[config.mk]
export PLATFORM = asap7
export DESIGN_NAME = line_drawer
export DESIGN_NICKNAME = d
export VERILOG_FILES = /design/src/rtl/render_pkg.sv /design/src/rtl/line_step_calc.sv /design/src/rtl/line_drawer.sv
export SDC_FILE = /design/constraint.sdc
export NUM_CORES = 1
export LEC_CHECK = 0
export ABC_AREA = 1
export BUFFER_PORTS_ARGS = -buffer_cell BUFx2_ASAP7_75t_R
export CAP_MARGIN = 5
export CORE_UTILIZATION = 50
export CORNER = TC
export CTS_BUF_LIST = BUFx16f_ASAP7_75t_R
export DETAILED_ROUTE_END_ITERATION = 10
export PLACE_DENSITY_LB_ADDON = 0.15
export SYNTH_ARGS = -nofsm -noshare
export SYNTH_HDL_FRONTEND = slang
export SYNTH_HIERARCHICAL = 1
export SYNTH_MINIMUM_KEEP_SIZE = 0
export SYNTH_SLANG_ARGS = --single-unit
[constraint.sdc]
# times in ps, capacitances in fF
create_clock -name clk -period 708 [get_ports clk]
set_input_delay 141.6 -clock clk [delete_from_list [all_inputs] [get_ports clk]]
set_output_delay 141.6 -clock clk [all_outputs]
set_load 1 [all_outputs]
[src/rtl/render_pkg.sv]
// rtl/render_pkg.sv - shared coordinate width, screen size and line FSM state type
package render_pkg;
  localparam int COORD_W  = 10;
  localparam int SCREEN_W = 640;
  localparam int SCREEN_H = 480;

  typedef enum logic [1:0] {
    IDLE,
    READY,
    SENT,
    FINISH
  } line_state_t;
endpackage

[src/rtl/line_step_calc.sv]
// rtl/line_step_calc.sv - one combinational Bresenham step (error update and point advance)
module line_step_calc #(
  parameter int W = 10
) (
  input  logic [W-1:0]        x,
  input  logic [W-1:0]        y,
  input  logic signed [W+1:0] err,
  input  logic signed [W+1:0] dx,
  input  logic signed [W+1:0] dy,
  input  logic signed [W+1:0] sx,
  input  logic signed [W+1:0] sy,
  output logic [W-1:0]        x_next,
  output logic [W-1:0]        y_next,
  output logic signed [W+1:0] err_next
);
  logic signed [W+2:0] e2;
  logic signed [W+2:0] dx_w;
  logic signed [W+2:0] dy_w;
  logic signed [W+1:0] x_sum;
  logic signed [W+1:0] y_sum;
  logic                step_x;
  logic                step_y;

  always_comb begin
    e2     = $signed({err, 1'b0});
    dx_w   = {dx[W+1], dx};
    dy_w   = {dy[W+1], dy};
    step_x = (e2 >= dy_w);
    step_y = (e2 <= dx_w);
    err_next = err + (step_x ? dy : '0) + (step_y ? dx : '0);
    // coordinates are unsigned; sx/sy of -1 wrap correctly after truncation
    x_sum  = $signed({2'b00, x}) + sx;
    y_sum  = $signed({2'b00, y}) + sy;
    x_next = step_x ? W'(x_sum) : x;
    y_next = step_y ? W'(y_sum) : y;
  end
endmodule

[src/rtl/line_drawer.sv]
// rtl/line_drawer.sv - Bresenham line stepper emitting one pixel write per enable
// Optional macro LINE_CLIP_EN suppresses writes for points outside SCREEN_W x SCREEN_H.
module line_drawer
  import render_pkg::*;
#(
  parameter int COORD_W = render_pkg::COORD_W
) (
  input  logic               clk,
  input  logic               rst,
  input  logic               set_new,
  input  logic               draw_enable,
  input  logic               enable,
  input  logic [COORD_W-1:0] x0,
  input  logic [COORD_W-1:0] y0,
  input  logic [COORD_W-1:0] x1,
  input  logic [COORD_W-1:0] y1,
  output logic [COORD_W-1:0] pix_x,
  output logic [COORD_W-1:0] pix_y,
  output logic               pix_we,
  output logic               done,
  output logic               busy
);
  localparam logic signed [COORD_W+1:0] PLUS_ONE  = (COORD_W+2)'(1);
  localparam logic signed [COORD_W+1:0] MINUS_ONE = -(COORD_W+2)'(1);

  line_state_t state, state_next;
  logic [COORD_W-1:0] cur_x, cur_y, end_x, end_y;
  logic [COORD_W-1:0] cur_x_next, cur_y_next, end_x_next, end_y_next;
  logic [COORD_W-1:0] pix_x_next, pix_y_next;
  logic               pix_we_next, done_next;
  logic signed [COORD_W+1:0] dx, dy, sx, sy, err;
  logic signed [COORD_W+1:0] dx_next, dy_next, sx_next, sy_next, err_next;
  logic signed [COORD_W+1:0] diff_x, diff_y;
  logic [COORD_W-1:0]        step_x, step_y;
  logic signed [COORD_W+1:0] step_err;
  logic write_ok, at_end, on_screen;

  line_step_calc #(.W(COORD_W)) u_step (
    .x        (cur_x),
    .y        (cur_y),
    .err      (err),
    .dx       (dx),
    .dy       (dy),
    .sx       (sx),
    .sy       (sy),
    .x_next   (step_x),
    .y_next   (step_y),
    .err_next (step_err)
  );

  assign busy = (state != IDLE) && !done;

  always_ff @(posedge clk) begin
    if (rst) begin
      state  <= IDLE;
      cur_x  <= '0;
      cur_y  <= '0;
      end_x  <= '0;
      end_y  <= '0;
      dx     <= '0;
      dy     <= '0;
      sx     <= '0;
      sy     <= '0;
      err    <= '0;
      pix_x  <= '0;
      pix_y  <= '0;
      pix_we <= 1'b0;
      done   <= 1'b0;
    end else begin
      state  <= state_next;
      cur_x  <= cur_x_next;
      cur_y  <= cur_y_next;
      end_x  <= end_x_next;
      end_y  <= end_y_next;
      dx     <= dx_next;
      dy     <= dy_next;
      sx     <= sx_next;
      sy     <= sy_next;
      err    <= err_next;
      pix_x  <= pix_x_next;
      pix_y  <= pix_y_next;
      pix_we <= pix_we_next;
      done   <= done_next;
    end
  end

  always_comb begin
    state_next  = state;
    cur_x_next  = cur_x;
    cur_y_next  = cur_y;
    end_x_next  = end_x;
    end_y_next  = end_y;
    dx_next     = dx;
    dy_next     = dy;
    sx_next     = sx;
    sy_next     = sy;
    err_next    = err;
    pix_x_next  = pix_x;
    pix_y_next  = pix_y;
    pix_we_next = 1'b0;
    done_next   = done;

    diff_x   = $signed({2'b00, x1}) - $signed({2'b00, x0});
    diff_y   = $signed({2'b00, y1}) - $signed({2'b00, y0});
    write_ok = enable && ((state == READY) || (state == SENT));
    at_end   = (cur_x == end_x) && (cur_y == end_y);
`ifdef LINE_CLIP_EN
    on_screen = (cur_x < COORD_W'(SCREEN_W)) && (cur_y < COORD_W'(SCREEN_H));
`else
    on_screen = 1'b1;
`endif

    if (set_new && draw_enable) begin
      cur_x_next = x0;
      cur_y_next = y0;
      end_x_next = x1;
      end_y_next = y1;
      dx_next    = diff_x[COORD_W+1] ? -diff_x : diff_x;
      dy_next    = diff_y[COORD_W+1] ? diff_y : -diff_y;
      sx_next    = (x0 < x1) ? PLUS_ONE : MINUS_ONE;
      sy_next    = (y0 < y1) ? PLUS_ONE : MINUS_ONE;
      err_next   = (diff_x[COORD_W+1] ? -diff_x : diff_x)
                 + (diff_y[COORD_W+1] ? diff_y : -diff_y);
      done_next  = 1'b0;
      state_next = READY;
    end else begin
      if (write_ok) begin
        pix_x_next  = cur_x;
        pix_y_next  = cur_y;
        pix_we_next = on_screen;
        state_next  = at_end ? FINISH : SENT;
        if (at_end) done_next = 1'b1;
      end
      // a step follows a write, either from an earlier cycle or this one
      if (draw_enable && ((state == SENT) || (write_ok && !at_end))) begin
        cur_x_next = step_x;
        cur_y_next = step_y;
        err_next   = step_err;
        state_next = READY;
      end
    end
  end
endmodule
### Yosys cells after proc, flatten, opt, wreduce, memory -nomap -nowiden

Cells that the tools add are included.
Widths: inputs -> output; s select.

| word-level totals | value |
|---|---|
| flip-flop bits (word level) | 120 |
| memory bits (read-only) | 0 |
| input bits | 45 |
| bits in writable memories | 0 |
| latch bits | 0 |
| logic and storage cells | 73 |
| output and inout bits | 23 |
| memories kept | 0 |

| operators by class | value |
|---|---|
| reductions and logical operators | 21 |
| add/subtract/negate cells | 9 |
| eq/ne operators | 4 |
| multiplexer cells | 19 |
| divide/modulo/power cells | 0 |
| shift-type cells | 0 |
| $lt $le $gt $ge | 4 |
| bitwise gates (word level) | 1 |
| $mul | 0 |

Operators by type and width:

| operator | number |
|---|---|
| $mux 10 | 8 |
| $mux 12 | 6 |
| $add 12x12->12 | 3 |
| $neg 11->12 | 2 |
| $sub 10x10->11 | 2 |
| $add 10x10->10 | 2 |
| $eq 10x10->1 | 2 |
| $lt 10x10->1 | 2 |
| $ge 13x12->1 | 1 |
| $le 13x12->1 | 1 |
| $reduce_and 2->1 | 4 |
| $reduce_bool 2->1 | 4 |
| $logic_and 1x1->1 | 6 |
| $mux 1 | 5 |
| $reduce_bool 3->1 | 1 |
| $reduce_or 3->1 | 1 |
| $eq 2x1->1 const B | 1 |
| $eq 2x2->1 const B | 1 |
| $logic_not 1->1 | 2 |
| $logic_or 1x1->1 | 2 |
| $reduce_or 2->1 | 1 |
| $not 1->1 | 1 |

### Longest topological paths before layout

Gate-level depths: netlist of run 1.

| logic depth | value |
|---|---|
| word-level depth | 8 |
| depth in mapped cells | 27 |
| depth with buffers taken out | 26 |

### By module

Netlist of run 1, hierarchy kept.

By module, submodules not included:

| module | cells an instance | instances | area an instance (µm²) | sequential area each (µm²) |
|---|---|---|---|---|
| line_drawer | 888 | 1 | 105.166 | 29.160 |
| line_step_calc | 409 | 1 | 43.871 | 0.000 |

### Worst setup path after synthesis of run 1

Ideal clock, no wire load.

| timing | value |
|---|---|
| path kind | flip-flop to flip-flop |
| start point | register dy[10] |
| end point | register err[11] |
| clock period less this slack | 618.3 ps |
| data required time | 687.4 ps |
| slack | 89.7 ps |
| buffers on the path | 2 |
| cell stages (with the launch flop) | 28 |
| arrival time | 597.6 ps |
| library setup time | 20.6 ps |
| path through | DFFHQNx1 -> INVx1 -> BUFx6f -> XOR2x1 -> NOR2x2 -> INVx1 -> OAI21x1 -> AOI21x1 -> NAND2x2 -> INVx2 -> NAND2x1 -> OAI21x1 -> INVx1 -> BUFx4f -> NAND2x1 -> FAx1 -> AND2x2 -> FAx1 -> INVx1 -> NAND3x1 -> AOI21x1 -> NOR3x1 -> NOR2x1 -> INVx1 -> OAI21x1 -> NAND2x1 -> OAI21x1 -> AOI21x1 |

| on the way | value |
|---|---|
| cells in the longest elaborated chain, start to end | 6 |

Ends and longest elaborated chain:

| element | RTL line | RTL |
|---|---|---|
| from (decl) | line_drawer.sv:31 | `logic signed [COORD_W+1:0] dx, dy, sx, sy, err;` |
| from (signal assigned) | line_drawer.sv:76 | `dy <= dy_next;` |
| $ge 13x12->1 | line_step_calc.sv:28 | `step_x = (e2 >= dy_w);` |
| $mux 12 * | line_step_calc.sv:30 | `err_next = err + (step_x ? dy : '0) + (step_y ? dx : '0);` |
| $add 12x12->12 * (2 in a row) | line_step_calc.sv:30 |  |
| via step_err[11] | line_drawer.sv:35 | `logic signed [COORD_W+1:0] step_err;` |
| $mux 12 * | line_drawer.sv:135 | `if (draw_enable && ((state == SENT) \|\| (write_ok && !at_end))) begin` |
| $mux 12 * | line_drawer.sv:113 | `if (set_new && draw_enable) begin` |
| to (signal assigned) | line_drawer.sv:79 | `err <= err_next;` |
| to (decl) | line_drawer.sv:31 |  |

Mark *: on every way through the listed nets, which the timed path passes. The rest lies on a longest branch. The select of a mux whose other input is x is not followed.
A chain may end at the register's enable or synchronous reset.

### Final worst setup path of run 1

| timing | value |
|---|---|
| start point | register err[10] |
| end point | register err[8] |

| on the way | value |
|---|---|
| cells in the longest elaborated chain, start to end | 6 |
| elaborated cells on any way between the ends | 8 |
| classes of those cells | add/sub: 2; order compare: 2; mux: 4 |

Ends and longest elaborated chain:

| element | RTL line |
|---|---|
| $ge 13x12->1 | line_step_calc.sv:28 |
| $mux 12 | line_step_calc.sv:30 |
| $add 12x12->12 | line_step_calc.sv:30 |
| $add 12x12->12 * | line_step_calc.sv:30 |
| via step_err[8] | line_drawer.sv:35 |
| $mux 12 * | line_drawer.sv:135 |
| $mux 12 * | line_drawer.sv:113 |

Marks and branches as above.

==> flow_metrics.py, run 1 <==
metrics = {
    "floorplanning": {
        "die_x_um": 19.3,
        "start_util_pct": 50.9,
        "io_pins": 68,
        "core_area_um2": 293,
        "die_area_um2": 371,
        "rows": 63,
        "fp.dieH_um": 19.3,
    },
    "setup_path": {
        "worstSetupPathType": "flip-flop to flip-flop",
        "cp.required_ps": 740,
        "crit_arrival_ps": 681,
        "startpoint_type": "flip-flop",
        "crit_path_max_fanout": 10,
        "endpoint_kind": "flip-flop",
    },
    "final_layout": {
        "syn_to_final_growth_pct": 6.36,
        "final_cell_mix": "225 x INVx1, 146 x NAND2x1, 117 x NOR2x1",
        "final_nets": 1413,
        "n_fill_cell": 1688,
        "diodes": 0,
        "layout_commonest_cell": "INVx1",
        "drive_above_1_share_pct": 30.4,
        "postLayoutCoreUtil_pct": 54.1,
        "post_layout_nonfiller_instances": 1478,
    },
    "clock_network": {
        "cts_sinks": 100,
        "path_clk_slew_ps": 14,
        "clock-root-buffer": "BUFx16f",
        "cts-hold-fix-buffers": 0,
        "cts_tree": "done",
        "numCtsBuffers": 9,
        "htreeDepth": 3,
        "cts_resized": 0,
        "clk_latency_ps": 51,
        "cts_setup_buffers": 0,
        "clockBufferDepth": 2,
    },
    "detailed_routing": {
        "via_count": 10300,
        "first_pass_iters": 4,
        "viasPerCell": 6.95,
        "wirelength_um": 3090,
        "antenna_left": 0,
        "wl_per_cell_um": 2.09,
        "drtIter0Drc": 131,
        "drc": 0,
    },
    "synthesis": {
        "ys_seq_area_share_pct": 19.6,
        "synth_cell_types": 42,
        "synth_seq_cells": 100,
        "syn-cell-area_um2": 149,
        "synthTopCellsByArea": "DFFHQNx1 20%, NAND2x1 8.6%, XNOR2x2 6.9%, XOR2x2 6.9%, NOR2x1 6.9%",
        "yosysTopAreaCell": "DFFHQNx1",
        "synth_area_per_cell_um2": 0.115,
        "ys_warn_count": 33,
        "synthCells": 1297,
        "synth_top_area_share_pct": 19.6,
    },
    "sta": {
        "max_freq_mhz": 1540,
        "hold_ws_ps": 55.0,
        "period_share_pct": 91.6,
        "skew_ps": 5.41,
        "fin_crit_ps": 648,
        "slew_headroom_pct": 19.2,
        "final-setup-viol-count": 0,
        "setup_tns_ps": 0,
        "slew_viol_final": 0,
        "tightest_slew_ps": 259,
        "finalHoldViolations": 0,
        "rsz0062_at_grt": "no",
    },
    "run_status": {
        "status": "finished clean",
    },
    "global_routing": {
        "grt_pass1_wl_um": 4820,
        "grt_max_degree": 49,
        "grt_pass1_vias": 9392,
        "grt_overflow": 0,
        "grt_use_total_pct": 10.4,
    },
    "power_and_ir_drop": {
        "total_leakage_power_uw": 0.128,
        "ir_drop_uv": 1910,
        "power.density_nw_per_um2": 5150,
        "power.total_uw": 816,
    },
    "placed_design": {
        "hpwlAfterDp_um": 2540,
        "portBuffers": 67,
        "gp_congestion": 0.570,
        "place_inst": 1462,
    },
    "worst_hold_path": {
        "hold_path_class": "flip-flop to flip-flop",
    },
    "flow_run": {
        "cap_viol_max_count": 0,
    },
}
==> per-stage QoR <==
stage / area [um^2] / setup WS (ps)
CTS: 159 / 57.2
detailed placement: 154 / 54.9
global route: 159 / 33.1
global placement: 154 / 67.8
finish: 159 / 59.7
floorplan: 149 / 89.7
==> final timing paths <==
path,to,from,depth (start not counted),slack (ps)
worst min register to register,dx[9]$_SDFFE_PP0P_,dx[9]$_SDFFE_PP0P_,1,55
worst max-delay path,err[8]$_SDFFE_PP0P_,err[10]$_SDFFE_PP0P_,23,60
worst max register to register,err[8]$_SDFFE_PP0P_,err[10]$_SDFFE_PP0P_,23,60
worst min-delay path,dx[9]$_SDFFE_PP0P_,dx[9]$_SDFFE_PP0P_,1,55
==> power breakdown <==
part	total, uW	switching (uW)	internal, uW
Clock	175	73.9	101
Combinational	439	249	190
Sequential	202	9.81	192
Total	816	332	484
==> critical path, stage by stage (launching register included) <==
cell and delay [ps]:
DFFHQNx1 53, INVx1 38, XOR2x1 36, NOR2x2 19
NAND2x2 18, INVx1 12, AOI21x1 17, NAND2x2 13
INVx2 9, NAND2x1 10, OAI21x1 10, INVx1 16
BUFx3 33, NAND2x1 22, FAx1 94, AND2x2 42
AO21x1 25, AO21x1 26, AO21x1 27, AO21x1 25
XOR2x2 34, AO21x1 22, OAI21x1 14, AOI21x1 12
==> layout make-up <==
cell class / instances / area [um^2] / area share, %
timing repair buffer: 79 / 5.93 / 3.74
inverter: 237 / 10.6 / 6.66
sequential: 100 / 29.2 / 18.4
multi-input combinational: 913 / 105 / 66.1
clock buffer: 10 / 3.21 / 2.02
clock inverter: 6 / 0.962 / 0.607
tie: 7 / 0.306 / 0.193
tap: 126 / 3.67 / 2.32
==> kinds of logic after synthesis <==
group | count (synthesis) | share of synthesized area, %
AO/OA/AOI/OAI | 351 | 26.3
XOR/XNOR | 138 | 14.9
flip-flops | 100 | 19.6
other | 1 | 0.0293
AND/OR/NAND/NOR | 393 | 25.3
adder cells (fa/ha/maj) | 31 | 3.76
buffers and inverters | 283 | 10.1
==> per-layer routing <==
layer  track usage (%)  up-vias  share of wire (%)  wire length [um]
M3                22.9      370                 53              1640
M5                1.86        0                1.7                54
M6                   0        0                  0                 0
M4                1.53       54                5.5               171
M2                23.6     5694                 39              1220
M7                   0        -                  0                 0
M1                   -     4156                  -                 -
==> cells in the mapped netlist, drive strengths merged <==
| master | n |
|---|---|
| AND2 | 40 |
| AND3 | 26 |
| AND4 | 6 |
| AND5 | 1 |
| AO21 | 65 |
| AO22 | 25 |
| AO221 | 1 |
| AO32 | 3 |
| AOI21 | 60 |
| AOI22 | 4 |
| AOI221 | 2 |
| BUF | 46 |
| DFFHQN | 100 |
| FA | 21 |
| INV | 237 |
| MAJ | 10 |
| NAND2 | 161 |
| NAND3 | 13 |
| NOR2 | 125 |
| NOR3 | 11 |
| OA21 | 73 |
| OA211 | 22 |
| OAI21 | 79 |
| OAI22 | 17 |
| OR2 | 7 |
| OR3 | 2 |
| OR4 | 1 |
| TIELO | 1 |
| XNOR2 | 68 |
| XOR2 | 70 |
==> sequential cells by signal, summed over array words and instances, names as in the netlist <==
| signal | cells |
|---|---|
| state | 2 |
| end_x | 10 |
| sx | 2 |
| dy | 11 |
| pix_we | 1 |
| err | 12 |
| dx | 10 |
| pix_x | 10 |
| cur_x | 10 |
| done | 1 |
| cur_y | 10 |
| end_y | 10 |
| sy | 1 |
| pix_y | 10 |
No activity file was read; power rests on OpenSTA's default activity.
==> run 2, diff against run 1 <==
Settings changed: CORE_ASPECT_RATIO from default to 0.8.
==> flow_metrics.py, run 2 (synthesis gave the netlist of run 1 again) <==
metrics = {
    "run_status": {
        "status": "finished clean",
    },
    "clock_network": {
        "clockBufferDepth": 2,
        "htreeDepth": 3,
        "cts_sinks": 100,
        "clock-root-buffer": "BUFx16f",
        "cts-hold-fix-buffers": 0,
        "numCtsBuffers": 9,
        "cts_setup_buffers": 0,
        "clk_latency_ps": 51,
        "cts_resized": 0,
        "path_clk_slew_ps": 14,
        "cts_tree": "done",
    },
    "setup_path": {
        "worst-path-buf-inv": 3,
        "reg2reg_from": "dx[9]$_SDFFE_PP0P_",
        "slowest_delay_ps": 57,
        "worstSetupPathType": "flip-flop to flip-flop",
        "cp_top_family": "compound AO/OA/AOI/OAI gates",
        "startpoint": "dx[9]$_SDFFE_PP0P_",
        "path_cells": "INVx1 > XNOR2x2 > NAND2x1 > NOR2x1 > AND2x2 > NAND2x1 > OAI21x1 > AO21x1 > BUFx3 > NAND2x2 > FAx1 > XNOR2x2 > INVx1 > AO21x1 > AO21x1 > AO21x1 > AO21x1 > XOR2x2 > AO21x1 > OAI21x1 > AOI21x1",
        "startpoint_type": "flip-flop",
        "cp.required_ps": 745,
        "critPathMostFrequentCell": "AO21x1",
        "endpoint_kind": "flip-flop",
        "slowest_stage": "FAx1",
        "crit_arrival_ps": 687,
        "crit_path_max_fanout": 11,
    },
    "final_layout": {
        "layout_commonest_cell": "INVx1",
        "largest_reg_flops": 12,
        "postLayoutCoreUtil_pct": 54.3,
        "drive_above_1_share_pct": 30.4,
        "design_area_um2": 158,
        "diodes": 0,
        "final_cell_mix": "226 x INVx1, 146 x NAND2x1, 117 x NOR2x1",
        "post_layout_nonfiller_instances": 1466,
        "largest_registers": "err (12), dy (11)",
        "final_nets": 1416,
        "syn_to_final_growth_pct": 5.87,
        "regMostFlops": "err",
    },
    "worst_hold_path": {
        "hold_path_class": "flip-flop to flip-flop",
        "hold_start": "dx[9]$_SDFFE_PP0P_",
    },
    "detailed_routing": {
        "via_count": 10600,
        "wl_m4_um": 233,
        "drtIter0Drc": 133,
        "viasPerCell": 7.20,
        "wl_per_cell_um": 2.14,
        "wirelength_um": 3140,
        "m2Wirelength_um": 1490,
        "first_pass_iters": 3,
        "routed-wl-m3_um": 1370,
        "drc": 0,
        "antenna_left": 0,
    },
    "floorplanning": {
        "die_area_um2": 372,
        "core_area_um2": 291,
        "start_util_pct": 51.3,
        "io_pins": 68,
        "rows": 56,
        "fp.dieH_um": 17.4,
        "die_x_um": 21.3,
    },
    "global_routing": {
        "grt_max_degree": 49,
        "grt_pass1_wl_um": 4960,
        "grt_overflow": 0,
        "grt_pass1_vias": 9526,
        "grt_use_total_pct": 10.5,
    },
    "sta": {
        "fin_crit_ps": 650,
        "skew_ps": 4.78,
        "slew_viol_final": 0,
        "setup_slack_ps": 57.5,
        "finalHoldViolations": 0,
        "final-setup-viol-count": 0,
        "period_share_pct": 91.9,
        "rsz0062_at_grt": "no",
        "setup_tns_ps": 0,
        "tightest_slew_ps": 212,
        "slew_headroom_pct": 33.7,
        "max_freq_mhz": 1540,
    },
    "power_and_ir_drop": {
        "p_clk_share_pct": 20.2,
        "p_int_uw": 474,
        "switching_share_pct": 41.2,
        "total_leakage_power_uw": 0.128,
        "power.density_nw_per_um2": 5120,
        "p_sw_uw": 333,
        "pwr-share-comb_pct": 54.8,
        "ir_drop_uv": 2080,
        "pwr-share-seq_pct": 25.0,
    },
    "placed_design": {
        "dpl_cell_area_um2": 154,
        "hpwlAfterDp_um": 2510,
        "portBuffers": 67,
        "gp_congestion": 0.600,
        "place_ws_ps": 56.1,
        "place_inst": 1451,
    },
    "flow_run": {
        "cap_viol_max_count": 0,
    },
}
-- run 2: changes by cell type in the layout (fill, tap and decap cells not counted), sizes merged --
cell / before / now
BUF: 89 / 91
CKINVDC: 2 / 1
INV: 241 / 242
-- run 2: final timing paths --
path	to	slack, ps	cells after the start
max	err[8]$_SDFFE_PP0P_	58	21
min reg2reg	dx[9]$_SDFFE_PP0P_	54	1
max reg2reg	err[8]$_SDFFE_PP0P_	58	21
min	dx[9]$_SDFFE_PP0P_	54	1
-- run 2: layer usage --
metal	vias up	track usage [%]	share of wire, %
M1	4163	-	-
M2	5863	28.6	48
M3	482	19.0	43
M4	50	1.70	7.4
M5	0	1.78	1.6
M6	0	0	0
M7	-	0	0
-- run 2: per-stage QoR --
step	power, uW	hold slack [ps]
after floorplan	610	51.6
after global placement	646	53.5
after detailed placement	648	53.2
after CTS	810	53.7
after global routing	837	54.9
final	807	53.6
-- run 2: area by class of cell --
class / instances / area [um^2]
clock buffer: 9 / 2.89
clock inverter: 6 / 0.700
fill: 1706 / 133
inverter: 237 / 10.6
multi-input combinational: 913 / 105
sequential: 100 / 29.2
tap: 112 / 3.27
tie: 7 / 0.306
timing repair buffer: 82 / 6.20
-- run 2: power groups by stage --
stage / Combinational, uW / Clock [uW] / Sequential, uW
4_1_cts: 442 / 165 / 202
2_1_floorplan: 405 / 0 / 205
3_5_place_dp: 441 / 0 / 207
5_1_grt: 464 / 171 / 202
3_3_place_gp: 439 / 0 / 207
6_report: 442 / 163 / 202
-- run 2: worst register-to-register path, delay by kind of cell (launching register included) --
family,cells,stage delay [ps]
compound gates,9,208
xor+xnor,3,117
buf+inv,3,101
simple gates,5,99
fa+ha+maj,1,57
flops,1,55
